**src/rtl/lsu_mem_initiator.sv**
```systemverilog
// lsu_mem_initiator: RV32I load/store initiator onto a word-organised data memory
module lsu_mem_initiator #(
  parameter int DM_ADDRESS = 9,
  parameter int DATA_W     = 32
) (
  input  logic                  clk,
  input  logic                  reset,
  input  logic                  req_valid,
  output logic                  req_ready,
  input  logic                  req_store,
  input  logic [2:0]            req_funct3,
  input  logic [31:0]           req_addr,
  input  logic [DATA_W-1:0]     req_wdata,
  output logic                  resp_valid,
  output logic [DATA_W-1:0]     resp_rdata,
  output logic                  resp_err,
  output logic                  mem_read,
  output logic                  mem_write,
  output logic [DM_ADDRESS-1:0] mem_a,
  output logic [DATA_W-1:0]     mem_wd,
  input  logic [DATA_W-1:0]     mem_rd
);
  localparam logic [1:0] IDLE = 2'd0, RD = 2'd1, WR = 2'd2, DONE = 2'd3;
  logic [1:0] state_q, state_d, acc_state;
  logic store_q, err_q, err_d, illegal, misal;
  logic [2:0] f3_q;
  logic [1:0] off_q;
  logic [DM_ADDRESS-1:0] a_q;
  logic [31:0] wd_q, rdata_q, sh_rd, ld_d, mask, ins, mrg;
  logic [7:0] byte_v;
  logic [15:0] half_v;
  // decode the incoming request, pick the next state, and build load/merge data from mem_rd
  always_comb begin
    illegal = req_store ? (req_funct3 > 3'd2) : (req_funct3[1:0] == 2'b11 || req_funct3 == 3'b110);
    misal = (req_funct3[1:0] == 2'b01 && req_addr[0]) || (req_funct3[1:0] == 2'b10 && req_addr[1:0] != 2'b00);
    err_d = illegal | misal;
    acc_state = err_d ? DONE : (req_store && req_funct3[1:0] == 2'b10) ? WR : RD;
    state_d = state_q == IDLE ? (req_valid ? acc_state : IDLE) :
              state_q == RD   ? (store_q ? WR : DONE) :
              state_q == WR   ? DONE : IDLE;
    sh_rd = mem_rd >> {off_q, 3'b000};
    byte_v = sh_rd[7:0];
    half_v = off_q[1] ? mem_rd[31:16] : mem_rd[15:0];
    ld_d = f3_q[1:0] == 2'b00 ? {{24{~f3_q[2] & byte_v[7]}}, byte_v} :
           f3_q[1:0] == 2'b01 ? {{16{~f3_q[2] & half_v[15]}}, half_v} : mem_rd;
    mask = f3_q[0] ? (32'h0000FFFF << {off_q[1], 4'b0000}) : (32'h000000FF << {off_q, 3'b000});
    ins = f3_q[0] ? ({16'b0, wd_q[15:0]} << {off_q[1], 4'b0000}) : ({24'b0, wd_q[7:0]} << {off_q, 3'b000});
    mrg = (mem_rd & ~mask) | ins;
  end
  // capture the request in IDLE, then the extended load or merged store word at the end of RD
  always_ff @(posedge clk or posedge reset) begin
    if (reset) begin
      state_q <= IDLE;
      store_q <= 1'b0;
      f3_q    <= 3'b000;
      off_q   <= 2'b00;
      a_q     <= '0;
      wd_q    <= '0;
      rdata_q <= '0;
      err_q   <= 1'b0;
    end else begin
      state_q <= state_d;
      if (state_q == IDLE && req_valid) begin
        store_q <= req_store;
        f3_q    <= req_funct3;
        off_q   <= req_addr[1:0];
        a_q     <= req_addr[DM_ADDRESS+1:2];
        wd_q    <= req_wdata;
        rdata_q <= '0;
        err_q   <= err_d;
      end else if (state_q == RD) begin
        if (store_q) wd_q <= mrg;
        else rdata_q <= ld_d;
      end
    end
  end
  assign req_ready  = state_q == IDLE;
  assign resp_valid = state_q == DONE;
  assign mem_read   = state_q == RD;
  assign mem_write  = state_q == WR;
  assign mem_a      = a_q;
  assign mem_wd     = wd_q;
  assign resp_rdata = rdata_q;
  assign resp_err   = err_q;
endmodule

```
**config.mk**
```make
export PLATFORM = asap7
export DESIGN_NAME = lsu_mem_initiator
export DESIGN_NICKNAME = d
export VERILOG_FILES = /design/src/rtl/lsu_mem_initiator.sv
export SDC_FILE = /design/constraint.sdc
export NUM_CORES = 1
export LEC_CHECK = 0
export BUFFER_PORTS_ARGS = -buffer_cell BUFx2_ASAP7_75t_R
export CORE_ASPECT_RATIO = 1.1
export CORE_MARGIN = 1.2
export CORE_UTILIZATION = 58
export CORNER = BC
export DETAILED_ROUTE_END_ITERATION = 8
export MAX_ROUTING_LAYER = M5
export PLACE_DENSITY = 0.95
export SLEW_MARGIN = 20
export SYNTH_ARGS = -nofsm -noshare
export SYNTH_HDL_FRONTEND = slang
export SYNTH_SLANG_ARGS = --single-unit
export TNS_END_PERCENT = 100
```
**constraint.sdc**
```tcl
# times in ps, capacitances in fF
create_clock -name clk -period 410 [get_ports clk]
set_input_delay 41 -clock clk [delete_from_list [all_inputs] [get_ports clk]]
set_output_delay 41 -clock clk [all_outputs]
set_load 3 [all_outputs]
```
==> results by group, run 1 <==
Detailed routing
  • DRC viols: 0
  • 1st-iter DRT viols: 199
  • First drt pass iteration count: 4
  • Drt total wl: 2.143 mm
  • Vias/cell: 7.694
  • Antenna viol nets, final: 0
  • Via count: 6,855
  • WL per Instance: 2.405 µm

Outcome
  • Status: finished, final reports clean

Clocking
  • Root Driver: BUFx4
  • Hold-fix buffers, CTS: 0
  • Skew-Pair Late Insertion Delay: 49 ps
  • CTS tree: built
  • H-tree levels: 3
  • Clock sinks: 82
  • Postcts setup bufs: 0
  • Num CTS Buffers: 9
  • Post-CTS sizing: 0
  • Clk slew on worst S/H paths: 19 ps
  • Clk buf depth: 2

Synthesis
  • Synthesized area per cell: 0.1365 µm²
  • Mapped Cells: 594
  • Asr flop ratio synth: 100.0%
  • Synth unique cells: 37
  • Yosys Warn Count: 1
  • Flops & latches, synth: 82
  • Seq/Total Area, Yosys: 38.35%
  • Mapped Area: 81.07 µm²
  • Ys flop type: DFFASRHQNx1

Pwr
  • Switching Share: 43.75%
  • Combinational power share: 63.0%
  • Peak VDD IR: 9.924 mV
  • PwrDens: 23,080 nW/µm²
  • Seq pwr share: 27.9%
  • LEAKAGE: 43.76 nW
  • P_sw: 973.4 µW
  • Internal: 1.252 mW
  • Clock Power Share: 9.1%

Finish
  • Ant. Diodes: 0
  • Layout cell share with drive strength beyond 1: 39.58%
  • Synth-to-Final Area Change: 18.94%
  • # nets final: 900
  • Fillers: 684

Critical path
  • Startpoint types: register
  • Max stage delay on crit path: 85 ps
  • Kind of critical path: register to register
  • R2R setup slack: 137 ps
  • CP max-delay cell: DFFASRHQNx1
  • Crit path cell chain: NOR2x1, NAND2x1, OA21x2, AO32x1
  • CP endpoint kind: register
  • Buffer and inverter count on the worst path: 0
  • Crit-path max FO: 20
  • Worst path arrival time: 308 ps
  • CP top delay family: simple AND/OR/NAND/NOR gates
  • CP required: 444 ps

STA
  • Fmax: 3661 MHz
  • Hold Vio Cnt, Final: 0
  • Max Clock Skew: 3.212 ps
  • Worst-margin pin slew: 200.0 ps
  • Finish-stage setup viols: 0
  • Minimum clock period: 273.1 ps
  • PnR worst setup slack: 136.9 ps
  • RSZ-0062 raised after global routing: false
  • Fin Setup TNS: 0 ps
  • Tcrit/Tclk final: 66.61%
  • Slew Limit Fails: 0
  • Slew margin rel.: 37.49%

Min path
  • Hold/Removal Path Class: input port to register

Global routing
  • Gr usage total: 16.95%
  • First-pass GRT wire length: 3.276 mm
  • Largest net degree at the start of global routing: 60
  • Total grt overflow: 0
  • Vias in the first global route: 6,236

Floorplanning
  • Starting Density: 59.69%
  • Number of I/O pins: 181
  • Die width: 13.67 µm
  • Rows: 45
  • Die area: 202.3 µm²
  • Height of the chip: 14.80 µm
  • Core ar.: 135.8 µm²

Placement
  • Pre-CTS setup slack: 144.2 ps
  • Placer Congestion: 0.6477
  • HPWL after DPL: 1.648 mm
  • # port buffers: 159

Flow run
  • Max_cap viols: 0
-- layout by cell type (no fill, tap or decap), drive strengths merged --
cell,Yosys,routed
AO22,16,16
AOI22,12,12
TIEHI,1,82
OR3,5,5
AO211,3,3
BUF,53,178
AO31,9,9
AOI21,11,11
AO221,28,28
NAND2,24,24
AND2,20,20
DFFASRHQN,82,82
AO32,34,34
AO21,57,57
OAI22,8,8
NAND3,1,1
AND5,1,1
OAI21,2,2
AND4,1,1
OR4,2,2
INV,102,103
OR2,20,20
OA21,46,46
OA211,15,15
AND3,20,20
AOI221,3,3
NOR2,10,10
OA31,8,8
-- sequential cells by signal, indices dropped and copies added (netlist names) --
| register | count |
|---|---|
| off_q | 2 |
| f3_q | 3 |
| mem_wd | 32 |
| store_q | 1 |
| mem_a | 9 |
| resp_rdata | 32 |
| resp_err | 1 |
| state_q | 2 |
-- layer usage --
layer,up-vias,part of all wire (%),track usage (%),wire length [µm]
M3,873,48,26.14,1034
M5,0,5.9,5.113,126
M2,3421,25,28.64,542
M4,122,20,3.891,439
M6,0,0,-,0
M7,-,0,-,0
M1,2439,-,-,-
-- cell type report --
cell class | count | area (µm²) | share of cell area (%)
inverters | 102 | 4.520 | 4.688
clock inverters | 1 | 0.07290 | 0.07561
tie cells | 82 | 3.587 | 3.720
flip-flops and latches | 82 | 31.08 | 32.24
multi-input cells | 356 | 40.79 | 42.31
repair buffers | 164 | 12.03 | 12.48
clock buffers | 14 | 1.706 | 1.769
well taps | 90 | 2.624 | 2.722
-- worst register-to-register path: stages, from the launching register on --
cell         delay, ps
DFFASRHQNx1         85
NOR2x1              73
NAND2x1             56
OA21x2              27
AO32x1              18
-- cells by family after synthesis --
group	after synthesis	share of synthesized area, %
AO/OA/AOI/OAI	252	38.65
buffers and inverters	155	11.28
AND/OR/NAND/NOR	104	11.67
flip-flops	82	38.35
other	1	0.05396
-- power by group through the flow --
stage               Sequential [mW]  Clock (mW)  Combinational (mW)
finish                        0.620       0.203                1.40
global route                  0.629       0.213                1.46
CTS                           0.620       0.205                1.39
detailed placement            0.629           0                1.39
global placement              0.626           0                1.36
floorplan                     0.581           0                1.22
-- cell usage after synthesis (9+ instances only) --
library cell | count | share of area (%)
OR2x2 | 20 | 2.2
NAND2x1 | 24 | 2.6
BUFx3 | 18 | 1.9
DFFASRHQNx1 | 82 | 38
AOI22x1 | 12 | 2.2
OA21x2 | 46 | 5.8
NOR2x1 | 10 | 1.1
OA211x2 | 15 | 2.2
AO32x1 | 34 | 4.9
AND3x1 | 19 | 2.1
AO21x2 | 10 | 1.3
BUFx2 | 28 | 2.5
AO22x1 | 16 | 2.6
AOI21x1 | 11 | 1.6
AO31x2 | 9 | 2.6
AO221x1 | 27 | 4.9
INVx1 | 100 | 5.4
AND2x2 | 19 | 2.1
AO21x1 | 47 | 5.1
-- path summary, 6_finish.rpt --
check	start	to	depth (start not counted)
worst max register to register	f3_q[0]	resp_rdata[12]	4
max in group asynchronous	reset	resp_rdata[16]	3
worst min-delay path	req_wdata[26]	mem_wd[26]	3
worst max-delay path	f3_q[0]	resp_rdata[12]	4
min in group asynchronous	reset	mem_wd[19]	2
worst min register to register	mem_wd[24]	mem_wd[24]	1
-- per-stage QoR --
stage	instances	hold slack, ps	power [mW]	utilization [%]	instance area (µm²)
floorplan	675	37.23	1.798	-	84.61
global placement	876	38.20	1.989	69.68	94.64
detailed placement	876	38.52	2.017	69.68	94.64
CTS	891	5.855	2.217	70.99	96.42
global route	891	4.774	2.297	70.99	96.42
finish	891	6.275	2.225	70.99	96.42
No activity file was read; power rests on OpenSTA's default activity.
==> inputs of run 2 (changes only) <==
--- a/config.mk
+++ b/config.mk
@@ -8,11 +8,11 @@
 export BUFFER_PORTS_ARGS = -buffer_cell BUFx2_ASAP7_75t_R
 export CORE_ASPECT_RATIO = 1.1
 export CORE_MARGIN = 1.2
-export CORE_UTILIZATION = 58
+export CORE_UTILIZATION = 49
 export CORNER = BC
 export DETAILED_ROUTE_END_ITERATION = 8
 export MAX_ROUTING_LAYER = M5
-export PLACE_DENSITY = 0.95
+export PLACE_DENSITY = 0.9
 export SLEW_MARGIN = 20
 export SYNTH_ARGS = -nofsm -noshare
 export SYNTH_HDL_FRONTEND = slang
==> constraint.sdc (replaced) <==
# times in ps, capacitances in fF
create_clock -name clk -period 230 [get_ports clk]
set_input_delay 23 -clock clk [delete_from_list [all_inputs] [get_ports clk]]
set_output_delay 23 -clock clk [all_outputs]
set_load 3 [all_outputs]
==> run 2 against run 1 <==
  * Combinational power is 86% higher
  * Cell area increased by 6.0%
  * Setup slack worse by 120 ps
  * Global-route usage decreased by 2.0 points
  * Via count grew 3.9%
  * Non-clock buffer count is 72 higher
  * Critical endpoint is now resp_rdata[4]
==> results by group, run 2 (synthesized netlist as in run 1, its figures left out) <==
Outcome
  • Status: finished, final reports clean (unchanged)

Clocking
  • CTS tree: built (unchanged)
  • Post-CTS sizing: 0 (unchanged)
  • H-tree levels: 3 (unchanged)
  • Clock sinks: 82 (unchanged)
  • Root Driver: BUFx4 (unchanged)
  • Num CTS Buffers: 9 (unchanged)
  • Skew-Pair Late Insertion Delay: 49 ps (about the same)
  • Clk buf depth: 2 (unchanged)
  • Clk slew on worst S/H paths: 19 ps (about the same)

Detailed routing
  • Vias/cell: 7.338 (was 7.694)
  • WL per Instance: 2.281 µm (was 2.405 µm)
  • Antenna viol nets, final: 0 (unchanged)
  • Via count: 7,125 (was 6,855)
  • 1st-iter DRT viols: 302 (was 199)
  • Drt total wl: 2.215 mm (was 2.143 mm)
  • DRC viols: 0 (unchanged)
  • First drt pass iteration count: 4 (unchanged)

Finish
  • Layout cell share with drive strength beyond 1: 44.56% (was 39.58%)
  • # nets final: 972 (was 900)
  • Ant. Diodes: 0 (unchanged)
  • Register area: 31.08 µm² (unchanged)
  • Post-layout util: 63.28% (was 70.99%)
  • Multi-input logic area: 40.79 µm² (unchanged)
  • Commonest non-fill, non-tap cells in the layout: BUFx2 (217), INVx1 (99), DFFASRHQNx1 (82), TIEHIx1 (82), AO21x1 (47) (was BUFx2 (161), INVx1 (99), DFFASRHQNx1 (82), TIEHIx1 (82), AO21x1 (47))
  • Most common cell after layout, fill and taps aside: BUFx2 (unchanged)
  • Synth-to-Final Area Change: 26.04% (was 18.94%)
  • Fillers: 811 (was 684)

STA
  • RSZ-0062 raised after global routing: false (unchanged)
  • Fin Setup TNS: 0 ps (unchanged)
  • Finish-stage setup viols: 0 (unchanged)
  • Minimum clock period: 209.7 ps (was 273.1 ps)
  • Slew margin rel.: 67.38% (was 37.49%)
  • Max Clock Skew: 3.559 ps (was 3.212 ps)
  • Slew Limit Fails: 0 (unchanged)
  • Worst-margin pin slew: 104.4 ps (was 200.0 ps)
  • Tcrit/Tclk final: 91.17% (was 66.61%)
  • Hold Vio Cnt, Final: 0 (unchanged)
  • Fmax: 4769 MHz (was 3661 MHz)

Critical path
  • Crit path cell chain: BUFx3, AO21x1, AOI221x1, BUFx2, AOI21x1 (was NOR2x1, NAND2x1, OA21x2, AO32x1)
  • Reg2reg end: resp_rdata[4] (was resp_rdata[12])
  • Worst R2R Path Depth: 5 (was 4)
  • R2R setup slack: 20 ps (was 137 ps)
  • Crit-path max FO: 33 (was 20)
  • Buffer and inverter count on the worst path: 2 (was 0)
  • CP endpoint kind: register (unchanged)
  • Worst path arrival time: 243 ps (was 308 ps)
  • Startpoint types: register (unchanged)
  • CP required: 264 ps (was 444 ps)
  • CP max-delay cell: DFFASRHQNx1 (unchanged)
  • CP top delay family: flip-flops (was simple AND/OR/NAND/NOR gates)
  • Max stage delay on crit path: 65 ps (was 85 ps)
  • Critical R2R Launch: off_q[1] (was f3_q[0])
  • Kind of critical path: register to register (unchanged)

Floorplanning
  • Height of the chip: 15.89 µm (was 14.80 µm)
  • Die area: 233.0 µm² (was 202.3 µm²)
  • Number of I/O pins: 181 (unchanged)
  • Die width: 14.66 µm (was 13.67 µm)
  • Rows: 49 (was 45)
  • Starting Density: 50.21% (was 59.69%)
  • Core ar.: 161.5 µm² (was 135.8 µm²)

Global routing
  • Largest net degree at the start of global routing: 34 (was 60)
  • Total grt overflow: 0 (unchanged)
  • Vias in the first global route: 6,476 (was 6,236)
  • Gr usage total: 14.94% (was 16.95%)
  • First-pass GRT wire length: 3.350 mm (was 3.276 mm)

Min path
  • Hold/Removal Path Class: input port to register (unchanged)
  • Worst Hold End: f3_q[2] (was mem_wd[26])
  • Hold path depth: 3 (unchanged)
  • Hold path startpoint: req_funct3[2] (was req_wdata[26])

Pwr
  • Total Power: 3.997 mW (was 2.225 mW)
  • LEAKAGE: 47.67 nW (was 43.76 nW)
  • PwrDens: 39,120 nW/µm² (was 23,080 nW/µm²)
  • Peak VDD IR: 9.154 mV (was 9.924 mV)

Flow run
  • Max_cap viols: 0 (unchanged)

Placement
  • # port buffers: 159 (unchanged)
  • HPWL after DPL: 1.696 mm (was 1.648 mm)
  • Placer Congestion: 0.6667 (was 0.6477)
run 2: power breakdown:
part | leakage [nW] | switching (mW) | internal, mW | total [mW]
clock | 1.14 | 0.182 | 0.144 | 0.326
sequential | 9.38 | 0.162 | 0.906 | 1.07
combinational | 37.1 | 1.42 | 1.19 | 2.60
total | 47.7 | 1.76 | 2.24 | 4.00
run 2: area by class of cell:
type / instances / share of cell area [%]
inverter: 102 / 4.424
multi-input combinational: 356 / 39.93
clock inverter: 2 / 0.1427
tap: 98 / 2.797
tie: 82 / 3.510
sequential: 82 / 30.42
clock buffer: 13 / 1.341
timing repair buffer: 236 / 17.44
run 2: worst max path at each step:
stage,startpoint,end,slack (ps),depth (start not counted)
finish,off_q[1],resp_rdata[4],20,5
global route,off_q[1],resp_rdata[3],16,4
CTS,off_q[1],resp_rdata[1],25,5
detailed placement,off_q[1],resp_rdata[11],31,4
global placement,off_q[1],resp_rdata[8],32,4
floorplan,off_q[1],resp_rdata[24],58,7
run 2: what timing repair did:
item | CTS | global route
setup buffers | 0 | 0
hold buffers | 47 | 8
endpoints found under the hold margin | 61 | 8
run 2: through the flow:
| stage | cells | worst slack, ps | hold WS (ps) | area (µm²) |
|---|---|---|---|---|
| floorplan | 675 | 57.97 | 27.55 | 84.61 |
| global placement | 901 | 32.32 | 38.26 | 96.65 |
| detailed placement | 901 | 31.16 | 38.93 | 96.65 |
| CTS | 963 | 25.39 | 0.05606 | 101.6 |
| global route | 971 | 16.22 | 0.3849 | 102.2 |
| finish | 971 | 20.32 | 2.940 | 102.2 |
run 2: metal layers:
metal	up-vias	global-route usage, %	wire [µm]
M6	0	-	0
M3	725	23.44	1080
M1	2583	-	-
M5	0	3.630	99
M2	3724	25.09	665
M4	93	3.730	369
M7	-	-	0
run 2: worst reg2reg max path, stage by stage, from the launching register on:
cell         delay [ps]
DFFASRHQNx1          65
BUFx3                47
AO21x1               38
AOI221x1             19
BUFx2                18
AOI21x1               9
==> inputs of run 3 (changes only) <==
--- a/config.mk
+++ b/config.mk
@@ -6,9 +6,11 @@
 export NUM_CORES = 1
 export LEC_CHECK = 0
 export BUFFER_PORTS_ARGS = -buffer_cell BUFx2_ASAP7_75t_R
+export CELL_PAD_IN_SITES_DETAIL_PLACEMENT = 1
+export CELL_PAD_IN_SITES_GLOBAL_PLACEMENT = 2
 export CORE_ASPECT_RATIO = 1.1
 export CORE_MARGIN = 1.2
-export CORE_UTILIZATION = 49
+export CORE_UTILIZATION = 31
 export CORNER = BC
 export DETAILED_ROUTE_END_ITERATION = 8
 export MAX_ROUTING_LAYER = M5
==> run 3 against run 2 <==
  * Sequential share of layout area down 0.30 points
  * Clock skew is 0.44 ps lower
  * Sequential cell count is the same
  * Worst hold slack worse by 1.1 ps
  * Power up 0.81%
  * Combinational power barely moved
  * Sequential power hardly changed
  * First-iteration DRC count fell by 28%
  * Critical endpoint is now mem_wd[26]
  * Core utilization fell by 23 points
  * Largest cell class unchanged
==> results by group, run 3 (synthesized netlist as in run 1, its figures left out) <==
Clocking
  • Postcts setup bufs: 0 (unchanged)
  • Clk slew on worst S/H paths: 20 ps (was 19 ps)
  • Clock sinks: 82 (unchanged)
  • Clk buf depth: 2 (unchanged)
  • Skew-Pair Late Insertion Delay: 49 ps (about the same)
  • H-tree levels: 3 (unchanged)
  • CTS tree: built (unchanged)
  • Num CTS Buffers: 9 (unchanged)
  • Root Driver: BUFx4 (unchanged)

Global routing
  • Vias in the first global route: 6,626 (was 6,476)
  • First-pass GRT wire length: 3.760 mm (was 3.350 mm)
  • GR peak layer: M2 (unchanged)
  • M2 Use GR: 20.37% (was 25.09%)
  • Largest net degree at the start of global routing: 33 (was 34)
  • M3 track demand over resource: 17.34% (was 23.44%)
  • Gr usage total: 11.39% (was 14.94%)
  • M4 usage: 1.961% (was 3.730%)
  • Total grt overflow: 0 (unchanged)

Detailed routing
  • Via count: 7,168 (was 7,125)
  • WL per Instance: 2.536 µm (was 2.281 µm)
  • First drt pass iteration count: 4 (unchanged)
  • 1st-iter DRT viols: 217 (was 302)
  • Vias/cell: 7.168 (was 7.338)
  • Drt total wl: 2.536 mm (was 2.215 mm)
  • Antenna viol nets, final: 0 (unchanged)
  • DRC viols: 0 (unchanged)

Floorplanning
  • Core ar.: 256.7 µm² (was 161.5 µm²)
  • Die width: 17.82 µm (was 14.66 µm)
  • Starting Density: 31.58% (was 50.21%)
  • Height of the chip: 19.36 µm (was 15.89 µm)
  • Die area: 345.0 µm² (was 233.0 µm²)
  • Number of I/O pins: 181 (unchanged)
  • Rows: 62 (was 49)

Finish
  • Layout cell share with drive strength beyond 1: 44.75% (was 44.56%)
  • # nets final: 976 (was 972)
  • Commonest non-fill, non-tap cells in the layout: BUFx2 (215), INVx1 (99), DFFASRHQNx1 (82), TIEHIx1 (82), AO21x1 (47) (was BUFx2 (217), INVx1 (99), DFFASRHQNx1 (82), TIEHIx1 (82), AO21x1 (47))
  • Most common cell after layout, fill and taps aside: BUFx2 (unchanged)
  • Post-layout util: 40.19% (was 63.28%)
  • Fin cells: 1,000 (was 971)
  • Design Area, Final: 103.2 µm² (was 102.2 µm²)
  • Synth-to-Final Area Change: 27.28% (was 26.04%)
  • Ant. Diodes: 0 (unchanged)

STA
  • Worst-margin pin slew: 94.79 ps (was 104.4 ps)
  • Finish-stage setup viols: 0 (unchanged)
  • Fmax: 4828 MHz (was 4769 MHz)
  • Tcrit/Tclk final: 90.05% (was 91.17%)
  • Hold Vio Cnt, Final: 0 (unchanged)
  • Min Hold Slack: 1.802 ps (was 2.940 ps)
  • Slew Limit Fails: 0 (unchanged)
  • Slew margin rel.: 70.38% (was 67.38%)
  • Max Clock Skew: 3.118 ps (was 3.559 ps)
  • RSZ-0062 raised after global routing: false (unchanged)
  • Fin Setup TNS: 0 ps (unchanged)
  • PnR worst setup slack: 22.88 ps (was 20.32 ps)
  • Minimum clock period: 207.1 ps (was 209.7 ps)

Pwr
  • LEAKAGE: 47.94 nW (was 47.67 nW)
  • Peak VDD IR: 9.211 mV (was 9.154 mV)
  • PwrDens: 39,050 nW/µm² (was 39,120 nW/µm²)
  • Total Power: 4.029 mW (was 3.997 mW)

Placement
  • Pre-CTS setup slack: 28.07 ps (was 31.16 ps)
  • HPWL after DPL: 1.980 mm (was 1.696 mm)
  • Placed cells: 930 (was 901)
  • Placer Congestion: 0.6544 (was 0.6667)
  • Placed instance area: 97.61 µm² (was 96.65 µm²)
  • # port buffers: 159 (unchanged)

Critical path
  • CP endpoint kind: register (unchanged)
  • Startpoint types: register (unchanged)
  • CP required: 265 ps (was 264 ps)
  • Worst path arrival time: 242 ps (was 243 ps)
  • Kind of critical path: register to register (unchanged)
  • Crit-path max FO: 21 (was 33)

Min path
  • Hold/Removal Path Class: input port to register (unchanged)

Flow run
  • Max_cap viols: 0 (unchanged)

Outcome
  • Status: finished, final reports clean (unchanged)
## run 3: final cells by class
class                      count  area (µm²)
fill                        1680       153.5
multi-input combinational    356       40.79
sequential                    82       31.08
timing repair buffer         240       18.09
inverter                     102       4.520
tap                          124       3.616
tie                           82       3.587
clock buffer                  10       1.152
clock inverter                 4      0.3353
## run 3: critical path, cell delays in order, from the launching register on
cell         delay (ps)
DFFASRHQNx1          71
AND3x2               35
BUFx6f               26
AO221x1              25
AO21x1               19
AOI22x1              11
## run 3: path summary, 6_finish.rpt
path,end,cells past startpoint,startpoint,slack [ps]
setup / recovery,mem_wd[26],5,state_q[1],23
hold / removal,mem_wd[5],4,req_wdata[5],2
setup reg to reg,mem_wd[26],5,state_q[1],23
hold reg to reg,mem_wd[27],1,mem_wd[27],39
max in group asynchronous,resp_rdata[3],5,reset,156
min in group asynchronous,mem_a[7],4,reset,6
## run 3: power breakdown
group	switching (mW)	internal, mW
logic	1.41	1.20
registers	0.185	0.905
clock network	0.201	0.134
## run 3: timing repair
action	CTS	global route
hold buffers	55	1
gates resized for setup	0	0
endpoints found under the hold margin	55	1
## run 3: layer usage
metal	vias up	wire length [µm]
M2	3978	955
M7	-	0
M3	501	1203
M1	2590	-
M6	0	0
M5	0	125
M4	99	252
